<file path="config.mk">
export PLATFORM = ihp-sg13g2
export DESIGN_NAME = imem_loader
export DESIGN_NICKNAME = d
export VERILOG_FILES = /design/src/rtl/imem_loader.sv
export SDC_FILE = /design/constraint.sdc
export NUM_CORES = 1
export LEC_CHECK = 0
export BUFFER_PORTS_ARGS = -buffer_cell sg13g2_buf_4
export CORE_MARGIN = 18
export CORE_UTILIZATION = 46
export DETAILED_ROUTE_END_ITERATION = 6
export PLACE_DENSITY = 0.67
export SLEW_MARGIN = 20
export SYNTH_ARGS = -nofsm -noshare
export SYNTH_HDL_FRONTEND = slang
export SYNTH_SLANG_ARGS = --single-unit
</file>
<file path="constraint.sdc">
create_clock -name clk -period 8.2 [get_ports clk]
set_clock_uncertainty 0.1 [all_clocks]
set_input_delay 0.41 -clock clk [delete_from_list [all_inputs] [get_ports clk]]
set_output_delay 0.41 -clock clk [all_outputs]
set_load 0.01 [all_outputs]
</file>
<file path="src/rtl/imem_loader.sv">
// rtl/imem_loader.sv - serial boot loader that writes framed words into instruction memory.
// Frame: SYNC, N[15:8], N[7:0], 4*N big-endian payload bytes, mod-256 payload checksum.
module imem_loader #(
  parameter logic [7:0] SYNC_BYTE      = 8'hA5,
  parameter int         MAX_WORDS      = 256,
  parameter int         TIMEOUT_CYCLES = 1000000
) (
  input  logic        clk,
  input  logic        reset,
  input  logic [7:0]  rx_data,
  input  logic        rx_valid,
  output logic        imem_we,
  output logic [31:0] imem_addr,
  output logic [31:0] imem_wdata,
  output logic        cpu_hold,
  output logic        done,
  output logic        err,
  output logic [15:0] word_count
);

  localparam int          TW    = (TIMEOUT_CYCLES > 1) ? $clog2(TIMEOUT_CYCLES + 1) : 1;
  localparam logic [16:0] MAX_W = 17'(MAX_WORDS);
  localparam logic [TW-1:0] TO_LAST = TW'(TIMEOUT_CYCLES - 1);

  typedef enum logic [2:0] {
    IDLE, LEN_HI, LEN_LO, DATA, CHECK, DONE, ERROR
  } state_t;

  state_t        state_q;
  logic [15:0]   len_q;
  logic [15:0]   word_idx_q;
  logic [1:0]    byte_idx_q;
  logic [23:0]   shift_q;
  logic [7:0]    csum_q;
  logic [TW-1:0] idle_q;
  logic          imem_we_q;
  logic [31:0]   imem_addr_q;
  logic [31:0]   imem_wdata_q;
  logic          cpu_hold_q;
  logic          done_q;
  logic          err_q;
  logic [15:0]   word_count_q;

  logic [15:0] len_w;
  logic        in_frame;

  assign len_w    = {len_q[15:8], rx_data};
  assign in_frame = (state_q == LEN_HI) || (state_q == LEN_LO) ||
                    (state_q == DATA)   || (state_q == CHECK);

  always_ff @(posedge clk or posedge reset) begin
    if (reset) begin
      state_q      <= IDLE;
      len_q        <= '0;
      word_idx_q   <= '0;
      byte_idx_q   <= '0;
      shift_q      <= '0;
      csum_q       <= '0;
      idle_q       <= '0;
      imem_we_q    <= 1'b0;
      imem_addr_q  <= '0;
      imem_wdata_q <= '0;
      cpu_hold_q   <= 1'b0;
      done_q       <= 1'b0;
      err_q        <= 1'b0;
      word_count_q <= '0;
    end else begin
      imem_we_q <= 1'b0;

      // Idle watchdog only acts on cycles without a byte, so it never races the byte handling below.
      if (in_frame) begin
        if (rx_valid) begin
          idle_q <= '0;
        end else if (idle_q == TO_LAST) begin
          idle_q     <= '0;
          state_q    <= ERROR;
          err_q      <= 1'b1;
          done_q     <= 1'b0;
          cpu_hold_q <= 1'b1;
        end else begin
          idle_q <= idle_q + 1'b1;
        end
      end

      case (state_q)
        IDLE, DONE, ERROR: begin
          if (rx_valid && rx_data == SYNC_BYTE) begin
            state_q      <= LEN_HI;
            done_q       <= 1'b0;
            err_q        <= 1'b0;
            word_count_q <= '0;
            cpu_hold_q   <= 1'b1;
            csum_q       <= '0;
            idle_q       <= '0;
          end
        end
        LEN_HI: begin
          if (rx_valid) begin
            len_q[15:8] <= rx_data;
            state_q     <= LEN_LO;
          end
        end
        LEN_LO: begin
          if (rx_valid) begin
            len_q      <= len_w;
            word_idx_q <= '0;
            byte_idx_q <= '0;
            if (len_w == 16'd0 || {1'b0, len_w} > MAX_W) begin
              state_q    <= ERROR;
              err_q      <= 1'b1;
              cpu_hold_q <= 1'b1;
            end else begin
              state_q <= DATA;
            end
          end
        end
        DATA: begin
          if (rx_valid) begin
            csum_q <= csum_q + rx_data;
            if (byte_idx_q == 2'd3) begin
              imem_we_q    <= 1'b1;
              imem_addr_q  <= {16'd0, word_idx_q};
              imem_wdata_q <= {shift_q, rx_data};
              word_count_q <= word_idx_q + 16'd1;
              word_idx_q   <= word_idx_q + 16'd1;
              byte_idx_q   <= 2'd0;
              if (word_idx_q == len_q - 16'd1) state_q <= CHECK;
            end else begin
              shift_q    <= {shift_q[15:0], rx_data};
              byte_idx_q <= byte_idx_q + 2'd1;
            end
          end
        end
        CHECK: begin
          if (rx_valid) begin
            if (rx_data == csum_q) begin
              state_q    <= DONE;
              done_q     <= 1'b1;
              cpu_hold_q <= 1'b0;
            end else begin
              state_q    <= ERROR;
              err_q      <= 1'b1;
              cpu_hold_q <= 1'b1;
            end
          end
        end
        default: state_q <= IDLE;
      endcase
    end
  end

  assign imem_we    = imem_we_q;
  assign imem_addr  = imem_addr_q;
  assign imem_wdata = imem_wdata_q;
  assign cpu_hold   = cpu_hold_q;
  assign done       = done_q;
  assign err        = err_q;
  assign word_count = word_count_q;

endmodule

</file>
# Yosys cells after proc, flatten, opt, wreduce, memory -nomap -nowiden
# Index checks and enable logic that the tools add are counted.
op_classes:
  shifts: 0
  order_cmp: 1
  n_eq_ne: 15
  muxes: 61
  n_div: 0
  n_bitwise: 2
  n_reduce_logical: 18
  n_addsub: 5
  multipliers: 0
op_table:
  columns: ["operator", "n"]
  rows:
  - ["$mux 20", 5]
  - ["$mux 16", 4]
  - ["$pmux 16 s2", 2]
  - ["$mux 3", 11]
  - ["$pmux 8 s2", 2]
  - ["$mux 1", 25]
  - ["$mux 8", 3]
  - ["$add 20x1->20 const B", 1]
  - ["$eq 20x20->1 const B", 1]
  - ["$add 16x1->16 const B", 1]
  - ["$eq 16x16->1", 1]
  - ["$gt 16x9->1 const B", 1]
  - ["$logic_not 16->1", 1]
  - ["$sub 16x1->16 const B", 1]
  - ["$pmux 3 s5", 1]
  - ["$reduce_and 3->1", 5]
  - ["$eq 3x3->1 const B", 3]
  - ["$add 8x8->8", 1]
  - ["$eq 8x8->1", 1]
  - ["$eq 8x8->1 const B", 1]
  - ["$mux 2", 4]
  - ["$reduce_and 4->1", 2]
  - ["$eq 3x2->1 const B", 2]
  - ["$ne 2x2->1 const B", 3]
  - ["other kinds (14)", 20]
totals:
  ram_bits: 0
  latch_bits: 0
  register_bits: 157
  inputBits: 11
  wordCells: 117
  out_inout_bits: 84
  mem_bits_ro: 0
  n_memories: 0

# Logic depth before layout (Yosys ltp)
# Gate-level depths: netlist of run 1.
depth:
  word_depth: 9
  depth_mapped: 12

# Least setup slack after synthesis of run 1
# Ideal clock, no wire load.
synth_timing:
  kind: "input-to-reg"
  startpoint: "in rx_data[1]"
  endpoint: "reg word_count_q[7], in the netlist word_count[7]"
  setup_slack_ps: 6503
  arrival_time_ps: 1478
  stages: 10
  path_buffers: 3
  t_required_ps: 7981
  cell_sequence: "buf_4 nor4_1 nand3_1 nor3_1 or2_1 o21ai_1 buf_2 buf_4 a22oi_1 inv_1"
synth_between:
  elab_chain_cells: 4
synth_lines:
  columns: ["element", "line_no", "rtl"]
  rows:
  - ["from (decl)", "10", "input logic [7:0] rx_data,"]
  - ["$eq 8x8->1", "87", "if (rx_valid && rx_data == SYNC_BYTE) begin"]
  - ["$logic_and 1x1->1", "87", null]
  - ["$ne 2x2->1 (no source line)", null, null]
  - ["$reduce_and 4->1 (no source line)", null, null]
  - ["to (signal assigned)", "124", "word_count_q <= word_idx_q + 16'd1;"]
  - ["to (decl)", "42", "logic [15:0] word_count_q;"]
# Every way passes these cells.
# A chain may end at the register's enable or synchronous reset.

# Final worst setup path of run 1
layout_timing:
  startpoint: "reg word_idx_q[1]"
  endpoint: "reg word_count_q[15], in the netlist word_count[15]"
layout_between:
  elab_chain_cells: 4
layout_lines:
  columns: ["element", "line_no", "rtl"]
  rows:
  - ["from (decl)", "31", "logic [15:0] word_idx_q;"]
  - ["from (signal assigned)", "125", "word_idx_q <= word_idx_q + 16'd1;"]
  - ["$add 16x1->16", "124", null]
  - ["$mux 16", "120", "if (byte_idx_q == 2'd3) begin"]
  - ["$mux 16", "118", "if (rx_valid) begin"]
  - ["$pmux 16 s2", "85", "case (state_q)"]
# Every way passes these cells. The select of a mux whose other input is x is not followed.

==> results of run 1 <==
==> area by class of cell <==
| class | count | area share |
|---|---|---|
| timing repair buffer | 144 | 0.0951 |
| clock inverter | 3 | 0.000963 |
| clock buffer | 49 | 0.0887 |
| tie | 16 | 0.00685 |
| sequential | 157 | 0.454 |
| multi-input combinational | 513 | 0.341 |
| inverter | 42 | 0.0135 |
==> cell usage after synthesis (all sizes together) <==
cell type  instances
o21ai             73
a21o               5
dfrbpq           157
nor2b             10
nand3b             8
and4               6
buf               81
tielo              1
or2               11
xor2              22
nor2              56
xnor2             30
nor3              14
nand2             62
a22oi             19
nand4             12
inv               42
and3               2
or4                2
nor4              19
a221oi             5
nand2b             7
mux2              84
a21oi             27
and2              12
nand3             20
or3                7
==> final timing paths <==
check / start / end / slack [ps] / depth (start not counted)
worst min register to register: imem_addr[2] / imem_addr[2] / 180 / 2
worst max register to register: word_idx_q[1] / word_count[15] / 6240 / 8
min in group asynchronous: reset / csum_q[7] / 230 / 2
worst max-delay path: word_idx_q[1] / word_count[15] / 6240 / 8
worst min-delay path: rx_data[0] / len_q[8] / 170 / 2
max in group asynchronous: reset / imem_addr[7] / 6640 / 7
==> layer usage <==
layer / up-vias / GRT usage / wire (um)
Metal5: - / 0 / 0
Metal4: 0 / 0.00146 / 560
Metal3: 77 / 0.127 / 11700
Metal2: 2616 / 0.186 / 13700
Metal1: 3067 / - / -
==> power by group through the flow <==
stage / sequential, mW / clock (mW) / combinational [mW]
2_1_floorplan: 1.23 / 0 / 0.285
3_3_place_gp: 1.26 / 0 / 0.305
3_5_place_dp: 1.26 / 0 / 0.310
4_1_cts: 1.25 / 0.845 / 0.313
5_1_grt: 1.26 / 0.882 / 0.349
6_report: 1.25 / 0.835 / 0.315
==> metrics by stage <==
step,instance area (um^2),utilization
after floorplan,14600,-
after global placement,15400,0.501
after detailed placement,15400,0.501
after CTS,17000,0.550
after global routing,17000,0.550
final,17000,0.550
==> sequential cells by signal (all words and copies together), names as in the netlist, 3 cells and up <==
name / cells
imem_wdata: 32
shift_q: 24
idle_q: 20
imem_addr: 16
len_q: 16
word_count: 16
word_idx_q: 16
csum_q: 8
state_q: 3
==> worst reg2reg max path: stages (launching register included) <==
cell and delay [ps]:
dfrbpq_1 280, nand3_1 230, nor4_2 330, and4_1 320, and3_1 240, nand2_1 90
xnor2_1 130, a22oi_1 90, inv_1 40
==> logic make-up after synthesis <==
logic type,count (synthesis),share of synthesized area
xor gates and xnor gates,52,0.0521
DFF,157,0.531
and+or+nand+nor,248,0.155
muxes,84,0.105
buffers and inverters,123,0.0700
AOI/OAI and AO/OA,129,0.0862
other,1,0.000501
==> summary.md, run 1 <==
| Metric | Value |
|---|---|
| Commonest non-fill, non-tap cell in the layout | dfrbpq_1 |
| Die height | 214 um |
| Fin nets | 934 |
| Post_cts resized | 0 |
| Share of post-route cells with drive strength above 1 | 0.146 |
| Routed Wire Length | 26000 um |
| Largest net degree at the start of global routing | 17 |
| Startpoint types | register |
| Part of the power in registers | 0.521 |
| Max VDD drop | 1.66 mV |
| Commonest non-fill, non-tap cells in the layout | 157 x dfrbpq_1, 83 x mux2_1, 78 x buf_4 |
| Sequential cell area | 7690 um^2 |
| Post-Synthesis Cells | 794 |
| Antenna violations before repair | 0 |
| Port bufs | 78 |
| Internal Power | 1.90 mW |
| Sw Share | 0.207 |
| Vias post-DR | 5760 |
| Initial Util | 0.471 |
| Core area | 30800 um^2 |
| Clk slew on worst S/H paths | 30 ps |
| Post-Place Setup Slack | 5920 ps |
| # setup viols final | 0 |
| CTS tree | done |
| Post-route clock period utilization | 0.239 |
| # diodes | 0 |
| Clk pwr share | 0.348 |
| Worst Hold Class | in -> reg |
| Non-Filler Instances | 924 |
| Failing checks | fanout limit |
| Placed cells | 872 |
| Synth top area cells | dfrbpq_1 53%, mux2_1 10%, o21ai_1 4.6%, nand2_1 3.1%, xnor2_1 3.0% |
| CP delay by family, top | simple AND/OR/NAND/NOR gates |
| Fill count | 1633 |
| Setup ws final | 6240 ps |
| # Post-CTS Setup Buffers | 0 |
| Sequential-to-total area share from yosys stat | 0.531 |
| Crit path cell chain | nand3_1 > nor4_2 > and4_1 > and3_1 > nand2_1 > xnor2_1 > a22oi_1 > inv_1 |
| Final HPWL DP | 19500 um |
| Power Dens Cells | 141 nW/um^2 |
| H-tree levels | 5 |
| Top-area cell type share of the netlist area | 0.531 |
| CTS buffer count | 49 |
| Fin. Hold Viols | 0 |
| Mapped cell area | 14500 um^2 |
| Vias in the first global route | 6119 |
| Total track usage | 0.0770 |
| DRC | 0 |
| Setup crit end kind | register |
| Antenna Nets Post-Route | 0 |
| Post-route setup TNS | 0 ps |
| Chip width | 214 um |
| Max_cap viols | 0 |
| Cts hold-fix bufs | 0 |
| First-pass GRT wire length | 41200 um |
| Fin Hold WS | 169 ps |
| Crit-path max FO | 7 |
| Final Power | 2.40 mW |
| First drt pass iteration count | 4 |
| Net Switching | 0.496 mW |
| Logic gate share of total power | 0.131 |
| # rows | 46 |
| Crit-path max cell delay | 330 ps |
| DIE AREA | 45600 um^2 |
| Worst Path Arrival | 2130 ps |
| Avg WL per Cell | 28.2 um |
| Buf/Inv on CP | 1 |
| Clk root buf | buf_8 |
| Largest area contributor in the netlist | dfrbpq_1 |
| Outcome | finished, violations left |
| Num Clock Sinks | 157 |
| Vias/cell | 6.23 |
| Area of the multi-input gates | 5780 um^2 |
| # Taps | 0 |
| Syn avg cell area | 18.3 um^2 |
| WS Path Type | reg -> reg |
| Synth cell types | 35 |
| Fin crit period | 1960 ps |
| Latest clock arrival within the worst-skew pair | 380 ps |
| Fin. max-slew vios | 0 |
| CP max stage cell | nor4_2 |
| Max Clk Rate | 510 MHz |
| Slew HR | 0.822 |
| Worst-Margin Slew | 446 ps |
| RSZ-0062 raised after global routing | false |
| Lkg Pwr | 986 nW |
| Post-synthesis register bit count | 157 |
| GP Congestion | 0.477 |
| P&R area growth vs syn | 16.9% |
| Remaining Overflow, GRT | 0 |
| Pins over their fanout limit | 1 |
| Initial DRC Count | 227 |
| Yosys Warn Count | 1 |
| I/O pin total | 95 |
| Max clock buf depth | 3 |
| WP data required | 8360 ps |
Power figures use the tool's default switching activity.
==> run 2: changes to the inputs <==
ABC_AREA = 1   (was unset)
PLACE_DENSITY = 0.7   (was 0.67)
clock period = 1.8 ns   (was 8.2 ns; I/O delays follow)
==> run 2 against run 1 <==
The flow finishes with violations (fanout limit, setup timing). Area after synthesis is 6.5% lower. Fmax rose by 8.6%. Clock power grew to 4.5 times the previous value. Sequential share of layout area shrank 0.47 points. Sequential power rose to 5.2 times the previous value. First-iteration DRC count rose by 21%. Utilization increased by 3.7 points. Sequential cell count did not move. Highest routed layer is now Metal5.
==> summary.md, run 2 <==
| Metric | Value |
|---|---|
| Fin crit period | 1810 ps (was 1960 ps) |
| # diodes | 0 (unchanged) |
| Top-area cell type share of the netlist area | 0.568 (was 0.531) |
| Port bufs | 78 (unchanged) |
| Fin nets | 1099 (was 934) |
| Synth top area cells | dfrbpq_1 57%, nand2_1 6.8%, o21ai_1 6.4%, nor2_1 5.2%, inv_1 4.5% (was dfrbpq_1 53%, mux2_1 10%, o21ai_1 4.6%, nand2_1 3.1%, xnor2_1 3.0%) |
| Synth cell count leaders | 157 x dfrbpq_1, 127 x nand2_1, 113 x inv_1 (was 157 x dfrbpq_1, 83 x mux2_1, 73 x o21ai_1) |
| GP Congestion | 0.495 (was 0.477) |
| Post-route setup TNS | -9.52 ps (was 0 ps) |
| Power Dens Cells | 741 nW/um^2 (was 141 nW/um^2) |
| Post-route clock period utilization | 1.00 (was 0.239) |
| Lkg Pwr | 872 nW (was 986 nW) |
| Clk pwr share | 0.299 (was 0.348) |
| Num Clock Sinks | 157 (unchanged) |
| Post-Synthesis Cells | 857 (was 794) |
| RSZ-0062 raised after global routing | true (was false) |
| WP data required | 1940 ps (was 8360 ps) |
| Largest area contributor in the netlist | dfrbpq_1 (unchanged) |
| Mapped cell area | 13500 um^2 (was 14500 um^2) |
| Fin. max-slew vios | 0 (unchanged) |
| CTS tree | done (unchanged) |
| Crit-path max FO | 5 (was 7) |
| First-pass GRT wire length | 40000 um (was 41200 um) |
| P&R area growth vs syn | 26.4% (was 16.9%) |
| Metal2 Routed Length | 13100 um (was 13700 um) |
| Avg WL per Cell | 23.5 um (was 28.2 um) |
| # Taps | 0 (unchanged) |
| Setup ws final | -5.50 ps (was 6240 ps) |
| I/O pin total | 95 (unchanged) |
| Worst Path Arrival | 1950 ps (was 2130 ps) |
| Failing checks | fanout limit, setup timing (was fanout limit) |
| Remaining Overflow, GRT | 0 (unchanged) |
| Commonest register cell after synthesis | dfrbpq_1 (unchanged) |
| Vias post-DR | 6206 (was 5760) |
| Vias/cell | 5.70 (was 6.23) |
| Largest net degree at the start of global routing | 17 (unchanged) |
| Commonest non-fill, non-tap cells in the layout | 156 x dfrbpq_1, 121 x nand2_1, 113 x inv_1 (was 157 x dfrbpq_1, 83 x mux2_1, 78 x buf_4) |
| Fin. Hold Viols | 0 (unchanged) |
| Slew HR | 0.874 (was 0.822) |
| Yosys Warn Count | 1 (unchanged) |
| Core area | 29100 um^2 (was 30800 um^2) |
| Initial Util | 0.465 (was 0.471) |
| Chip width | 208 um (was 214 um) |
| Sequential-to-total area share from yosys stat | 0.568 (was 0.531) |
| Synth cell types | 30 (was 35) |
| Max clock buf depth | 3 (unchanged) |
| Vias in the first global route | 6295 (was 6119) |
| Antenna violations before repair | 0 (unchanged) |
| Initial DRC Count | 274 (was 227) |
| Commonest non-fill, non-tap cell in the layout | dfrbpq_1 (unchanged) |
| Internal Power | 9.86 mW (was 1.90 mW) |
| Cell with the most instances after synthesis | dfrbpq_1 (unchanged) |
| Worst Hold Class | reg -> reg (was in -> reg) |
| Routed Wire Length | 25600 um (was 26000 um) |
| H-tree levels | 5 (unchanged) |
| Clk slew on worst S/H paths | 30 ps (about the same) |
| Fin Hold WS | 185 ps (was 169 ps) |
| Worst-Margin Slew | 315 ps (was 446 ps) |
| DIE AREA | 43100 um^2 (was 45600 um^2) |
| # setup viols final | 2 (was 0) |
| Antenna Nets Post-Route | 0 (unchanged) |
| Die height | 208 um (was 214 um) |
| Max_cap viols | 0 (unchanged) |
| Latest clock arrival within the worst-skew pair | 370 ps (was 380 ps) |
| DRC | 0 (unchanged) |
| Total track usage | 0.0796 (was 0.0770) |
| Startpoint types | register (unchanged) |
| CTS buffer count | 49 (unchanged) |
| Syn avg cell area | 15.8 um^2 (was 18.3 um^2) |
| WL Metal3 | 11800 um (was 11700 um) |
| # rows | 45 (was 46) |
| Final HPWL DP | 19100 um (was 19500 um) |
| Sw Share | 0.223 (was 0.207) |
| Max VDD drop | 16.9 mV (was 1.66 mV) |
| Pins over their fanout limit | 1 (unchanged) |
| WS Path Type | reg -> reg (unchanged) |
| Metal4 WL | 574 um (was 560 um) |
| Share of post-route cells with drive strength above 1 | 0.170 (was 0.146) |
| First drt pass iteration count | 4 (unchanged) |
| Post-synthesis register bit count | 157 (unchanged) |
| Logic gate share of total power | 0.190 (was 0.131) |
| Outcome | finished, violations left (unchanged) |
| Clk root buf | buf_8 (unchanged) |
| Max Clk Rate | 554 MHz (was 510 MHz) |
| Part of the power in registers | 0.511 (was 0.521) |
| Setup crit end kind | register (unchanged) |
| Max reg flops | 32 (unchanged) |
| Net Switching | 2.83 mW (was 0.496 mW) |
-- run 2: changes by cell type after synthesis, moves of 14 or more --
cell,before,now
a21oi_1,27,59
a22oi_1,19,2
buf_1,53,35
inv_1,42,113
mux2_1,83,8
nand2_1,62,127
nand2_2,0,14
nor2_1,56,97
nor3_1,13,31
o21ai_1,73,95
xor2_1,22,7
-- run 2: kinds of logic after synthesis --
family | count (synthesis) | synth area share
simple gates | 348 | 0.215
mux | 8 | 0.0107
flops | 157 | 0.568
buf+inv | 159 | 0.0719
other cells | 1 | 0.000536
compound gates | 160 | 0.109
xor+xnor | 24 | 0.0257
-- run 2: layer usage --
layer	GRT usage	share of wire	vias up
Metal2	0.188	0.51	2760
Metal3	0.134	0.46	95
Metal5	0	0.00012	-
Metal1	-	-	3349
Metal4	0.000723	0.022	2
-- run 2: worst paths after layout --
path	start	endpoint	slack (ps)	depth (start not counted)
max in group asynchronous	reset	imem_wdata[10]	730	6
min in group asynchronous	reset	word_idx_q[2]	280	3
setup reg to reg	word_idx_q[0]	word_count[15]	-5	12
setup / recovery	word_idx_q[0]	word_count[15]	-5	12
hold / removal	shift_q[18]	shift_q[18]	190	2
hold reg to reg	shift_q[18]	shift_q[18]	190	2
-- run 2: power by group through the flow --
stage | combinational [mW] | sequential (mW) | clock (mW)
2_1_floorplan | 1.27 | 6.51 | 0
3_3_place_gp | 2.32 | 6.50 | 0
3_5_place_dp | 2.36 | 6.52 | 0
4_1_cts | 2.40 | 6.49 | 3.84
5_1_grt | 2.70 | 6.57 | 4.01
6_report | 2.41 | 6.48 | 3.79
-- run 2: critical path, cell delays in order, from the launching register on --
cell	delay [ps]
dfrbpq_1	220
nand2_2	100
nor3_2	130
nand2_2	110
nor3_2	140
and2_2	150
nand2_2	90
nor4_2	160
nand2_2	110
nor3_2	110
xnor2_1	110
nand3_1	110
o21ai_1	60
-- run 2: timing repair --
action,CTS,global route
pin swaps,1,6
hold buffers,10,0
gates resized for setup,1,15
hold endpoints to repair,46,0
setup buffers,1,18
setup endpoints to repair,3,18
-- run 2: per-stage QoR --
step / cells / util / worst slack (ps) / power, mW / cell area [um^2]
after floorplan: 872 / - / 39.5 / 7.78 / 13700
after global placement: 1007 / 0.523 / 85.2 / 8.83 / 15200
after detailed placement: 1008 / 0.523 / -14.2 / 8.88 / 15300
after CTS: 1071 / 0.581 / 4.94 / 12.7 / 16900
after global routing: 1089 / 0.588 / -128 / 13.3 / 17100
final: 1089 / 0.588 / -5.50 / 12.7 / 17100
-- run 2: final cells by class --
class	instances	area, um^2
Inverter	116	642
Clock inverter	3	16.3
Multi-Input combinational cell	540	4910
Sequential cell	157	7690
Clock buffer	49	1500
Fill cell	1515	12000
Tie cell	16	116
Timing Repair Buffer	208	2250
==> run 3: changes to the inputs <==
BUFFER_PORTS_ARGS = -buffer_cell sg13g2_buf_2   (was -buffer_cell sg13g2_buf_4)
==> run 3 against run 2 <==
The run still ends with fanout limit, setup timing unresolved. Clock-buffer cell count unchanged. Utilization down 1.7 points. Sequential share of layout area is 1.3 points higher. Critical endpoint is now word_idx_q[15]. Largest cell class unchanged. Largest power group unchanged.
==> summary.md, run 3 (synthesis results as in run 2) <==
| Metric | Value |
|---|---|
| Outcome | finished, violations left (unchanged) |
| Failing checks | fanout limit, setup timing (unchanged) |
| Worst Hold Class | reg -> reg (unchanged) |
| # diodes | 0 (unchanged) |
| GP Congestion | 0.491 (was 0.495) |
| Latest clock arrival within the worst-skew pair | 390 ps (was 370 ps) |
| Num Clock Sinks | 157 (unchanged) |
| R2R Path End | word_idx_q[15] (was word_count[15]) |
| Hold path start | imem_addr[0] (was shift_q[18]) |
| H-tree levels | 5 (unchanged) |
| # setup viols final | 2 (unchanged) |
| Clk pwr share | 0.304 (was 0.299) |
| Routed Wire Length | 25500 um (was 25600 um) |
| Avg WL per Cell | 23.6 um (was 23.5 um) |
| Max_cap viols | 0 (unchanged) |
| Logic gate share of total power | 0.179 (was 0.190) |
| Port bufs | 78 (unchanged) |
| DIE AREA | 43100 um^2 (unchanged) |
| Fin Hold WS | 187 ps (was 185 ps) |
| Max clock buf depth | 3 (unchanged) |
| Metal4 WL | 299 um (was 574 um) |
| Antenna Nets Post-Route | 0 (unchanged) |
| Net Switching | 2.81 mW (was 2.83 mW) |
| Chip width | 208 um (unchanged) |
| Vias in the first global route | 6392 (was 6295) |
| Final HPWL DP | 19000 um (was 19100 um) |
| Setup ws final | -24.5 ps (was -5.50 ps) |
| DRC | 0 (unchanged) |
| Fin nets | 1091 (was 1099) |
| Placed cells | 998 (was 1008) |
| Vias post-DR | 6188 (was 6206) |
| Metal2 Routed Length | 13200 um (was 13100 um) |
| # rows | 45 (unchanged) |
| Sw Share | 0.225 (was 0.223) |
| Max Clk Rate | 548 MHz (was 554 MHz) |
| Fin. Hold Viols | 0 (unchanged) |
| Worst Path Arrival | 1980 ps (was 1950 ps) |
| WL Metal3 | 12000 um (was 11800 um) |
| First-pass GRT wire length | 39600 um (was 40000 um) |
| Antenna violations before repair | 0 (unchanged) |
| Final Core Density | 0.571 (was 0.588) |
| Reg2Reg Setup Slack | -20 ps (was -5 ps) |
| P&R area growth vs syn | 22.8% (was 26.4%) |
| CTS tree | done (unchanged) |
| Hold-critical path depth | 2 (unchanged) |
| Die height | 208 um (unchanged) |
| CTS buffer count | 49 (unchanged) |
| Largest net degree at the start of global routing | 17 (unchanged) |
| Post-Place Cell Area | 14800 um^2 (was 15300 um^2) |
| First drt pass iteration count | 4 (unchanged) |
| Critical R2R Launch | word_idx_q[0] (unchanged) |
| Clk root buf | buf_8 (unchanged) |
| Fill count | 1562 (was 1515) |
| RSZ-0062 raised after global routing | true (unchanged) |
| Fin crit period | 1820 ps (was 1810 ps) |
| Power Dens Cells | 750 nW/um^2 (was 741 nW/um^2) |
| Remaining Overflow, GRT | 0 (unchanged) |
| Fin. max-slew vios | 0 (unchanged) |
| Setup crit end kind | register (unchanged) |
| Lkg Pwr | 887 nW (was 872 nW) |
| # Taps | 0 (unchanged) |
| Highest metal used | Metal4 (was Metal5) |
| Max reg flops | 32 (unchanged) |
| Crit-path max FO | 4 (was 5) |
| WHS Endpoint | imem_addr[0] (was shift_q[18]) |
| Internal Power | 9.66 mW (was 9.86 mW) |
| Clk slew on worst S/H paths | 20 ps (was 30 ps) |
| Final instance area | 16600 um^2 (was 17100 um^2) |
| I/O pin total | 95 (unchanged) |
| Post-route clock period utilization | 1.01 (was 1.00) |
| Initial Util | 0.465 (unchanged) |
| Worst-Margin Slew | 394 ps (was 315 ps) |
| Commonest non-fill, non-tap cells in the layout | 154 x dfrbpq_1, 122 x nand2_1, 111 x inv_1 (was 156 x dfrbpq_1, 121 x nand2_1, 113 x inv_1) |
| Slew HR | 0.843 (was 0.874) |
| WS Path Type | reg -> reg (unchanged) |
| Commonest non-fill, non-tap cell in the layout | dfrbpq_1 (unchanged) |
| Initial DRC Count | 236 (was 274) |
| Vias/cell | 5.72 (was 5.70) |
| Final Power | 12.5 mW (was 12.7 mW) |
| Total track usage | 0.0787 (was 0.0796) |
| Non-Filler Instances | 1081 (was 1089) |
| Startpoint types | register (unchanged) |
| Max VDD drop | 19.4 mV (was 16.9 mV) |
| WP data required | 1950 ps (was 1940 ps) |
| Core area | 29100 um^2 (unchanged) |
| Reg2Reg Depth | 12 (unchanged) |
| Pins over their fanout limit | 1 (unchanged) |
| Share of post-route cells with drive strength above 1 | 0.170 (about the same) |
| Part of the power in registers | 0.517 (was 0.511) |
## run 3: area by class of cell
| type | count | area (um^2) | area share |
|---|---|---|---|
| sequential | 157 | 7700 | 0.463 |
| clock buffer | 49 | 1500 | 0.0904 |
| clock inverter | 3 | 16.3 | 0.000981 |
| tie | 16 | 116 | 0.00698 |
| timing repair buffer | 200 | 1760 | 0.106 |
| inverter | 116 | 646 | 0.0388 |
| multi-input combinational | 540 | 4900 | 0.294 |
## run 3: power groups by stage
stage	Combinational [mW]	Sequential (mW)	Clock, mW
final	2.23	6.45	3.80
after global routing	2.51	6.53	4.02
after CTS	2.20	6.45	3.83
after detailed placement	2.15	6.48	0
after global placement	2.11	6.47	0
after floorplan	1.27	6.51	0
## run 3: per-stage QoR
step           setup WS [ps]  setup TNS (ps)
6_report               -24.5           -47.2
3_5_place_dp           -27.9           -58.3
4_1_cts                 6.06               0
5_1_grt                 -151            -759
3_3_place_gp            54.8               0
2_1_floorplan           39.5               0
## run 3: worst max-delay path by stage
stage,start,to,depth (start not counted)
CTS,len_q[0],state_q[2],14
global route,word_idx_q[0],word_idx_q[15],12
finish,word_idx_q[0],word_idx_q[15],12
global placement,len_q[0],state_q[2],15
detailed placement,len_q[0],state_q[2],15
floorplan,reset,byte_idx_q[0],1
## run 3: timing repair
item	4_1_cts	5_1_grt
resized for setup	2	13
gates cloned	0	0
hold endpoints to repair	35	4
pin swaps	7	21
endpoints found under the setup margin	3	12
hold buffers	9	1
setup buffers	3	18
## run 3: routing by layer
| metal | GRT usage | vias to the layer above |
|---|---|---|
| Metal5 | 0 | - |
| Metal4 | 0 | 0 |
| Metal3 | 0.138 | 66 |
| Metal2 | 0.181 | 2801 |
| Metal1 | - | 3321 |
## run 3: worst max-delay path, cell delays in order (launching register included)
cell,delay [ps]
dfrbpq_2,190
nand2_2,80
nor3_2,140
nand2_2,110
nor3_2,150
and2_2,150
nand2_2,60
nor4_2,180
nand2_2,120
nor3_2,130
xnor2_1,110
nand3_1,100
o21ai_1,60
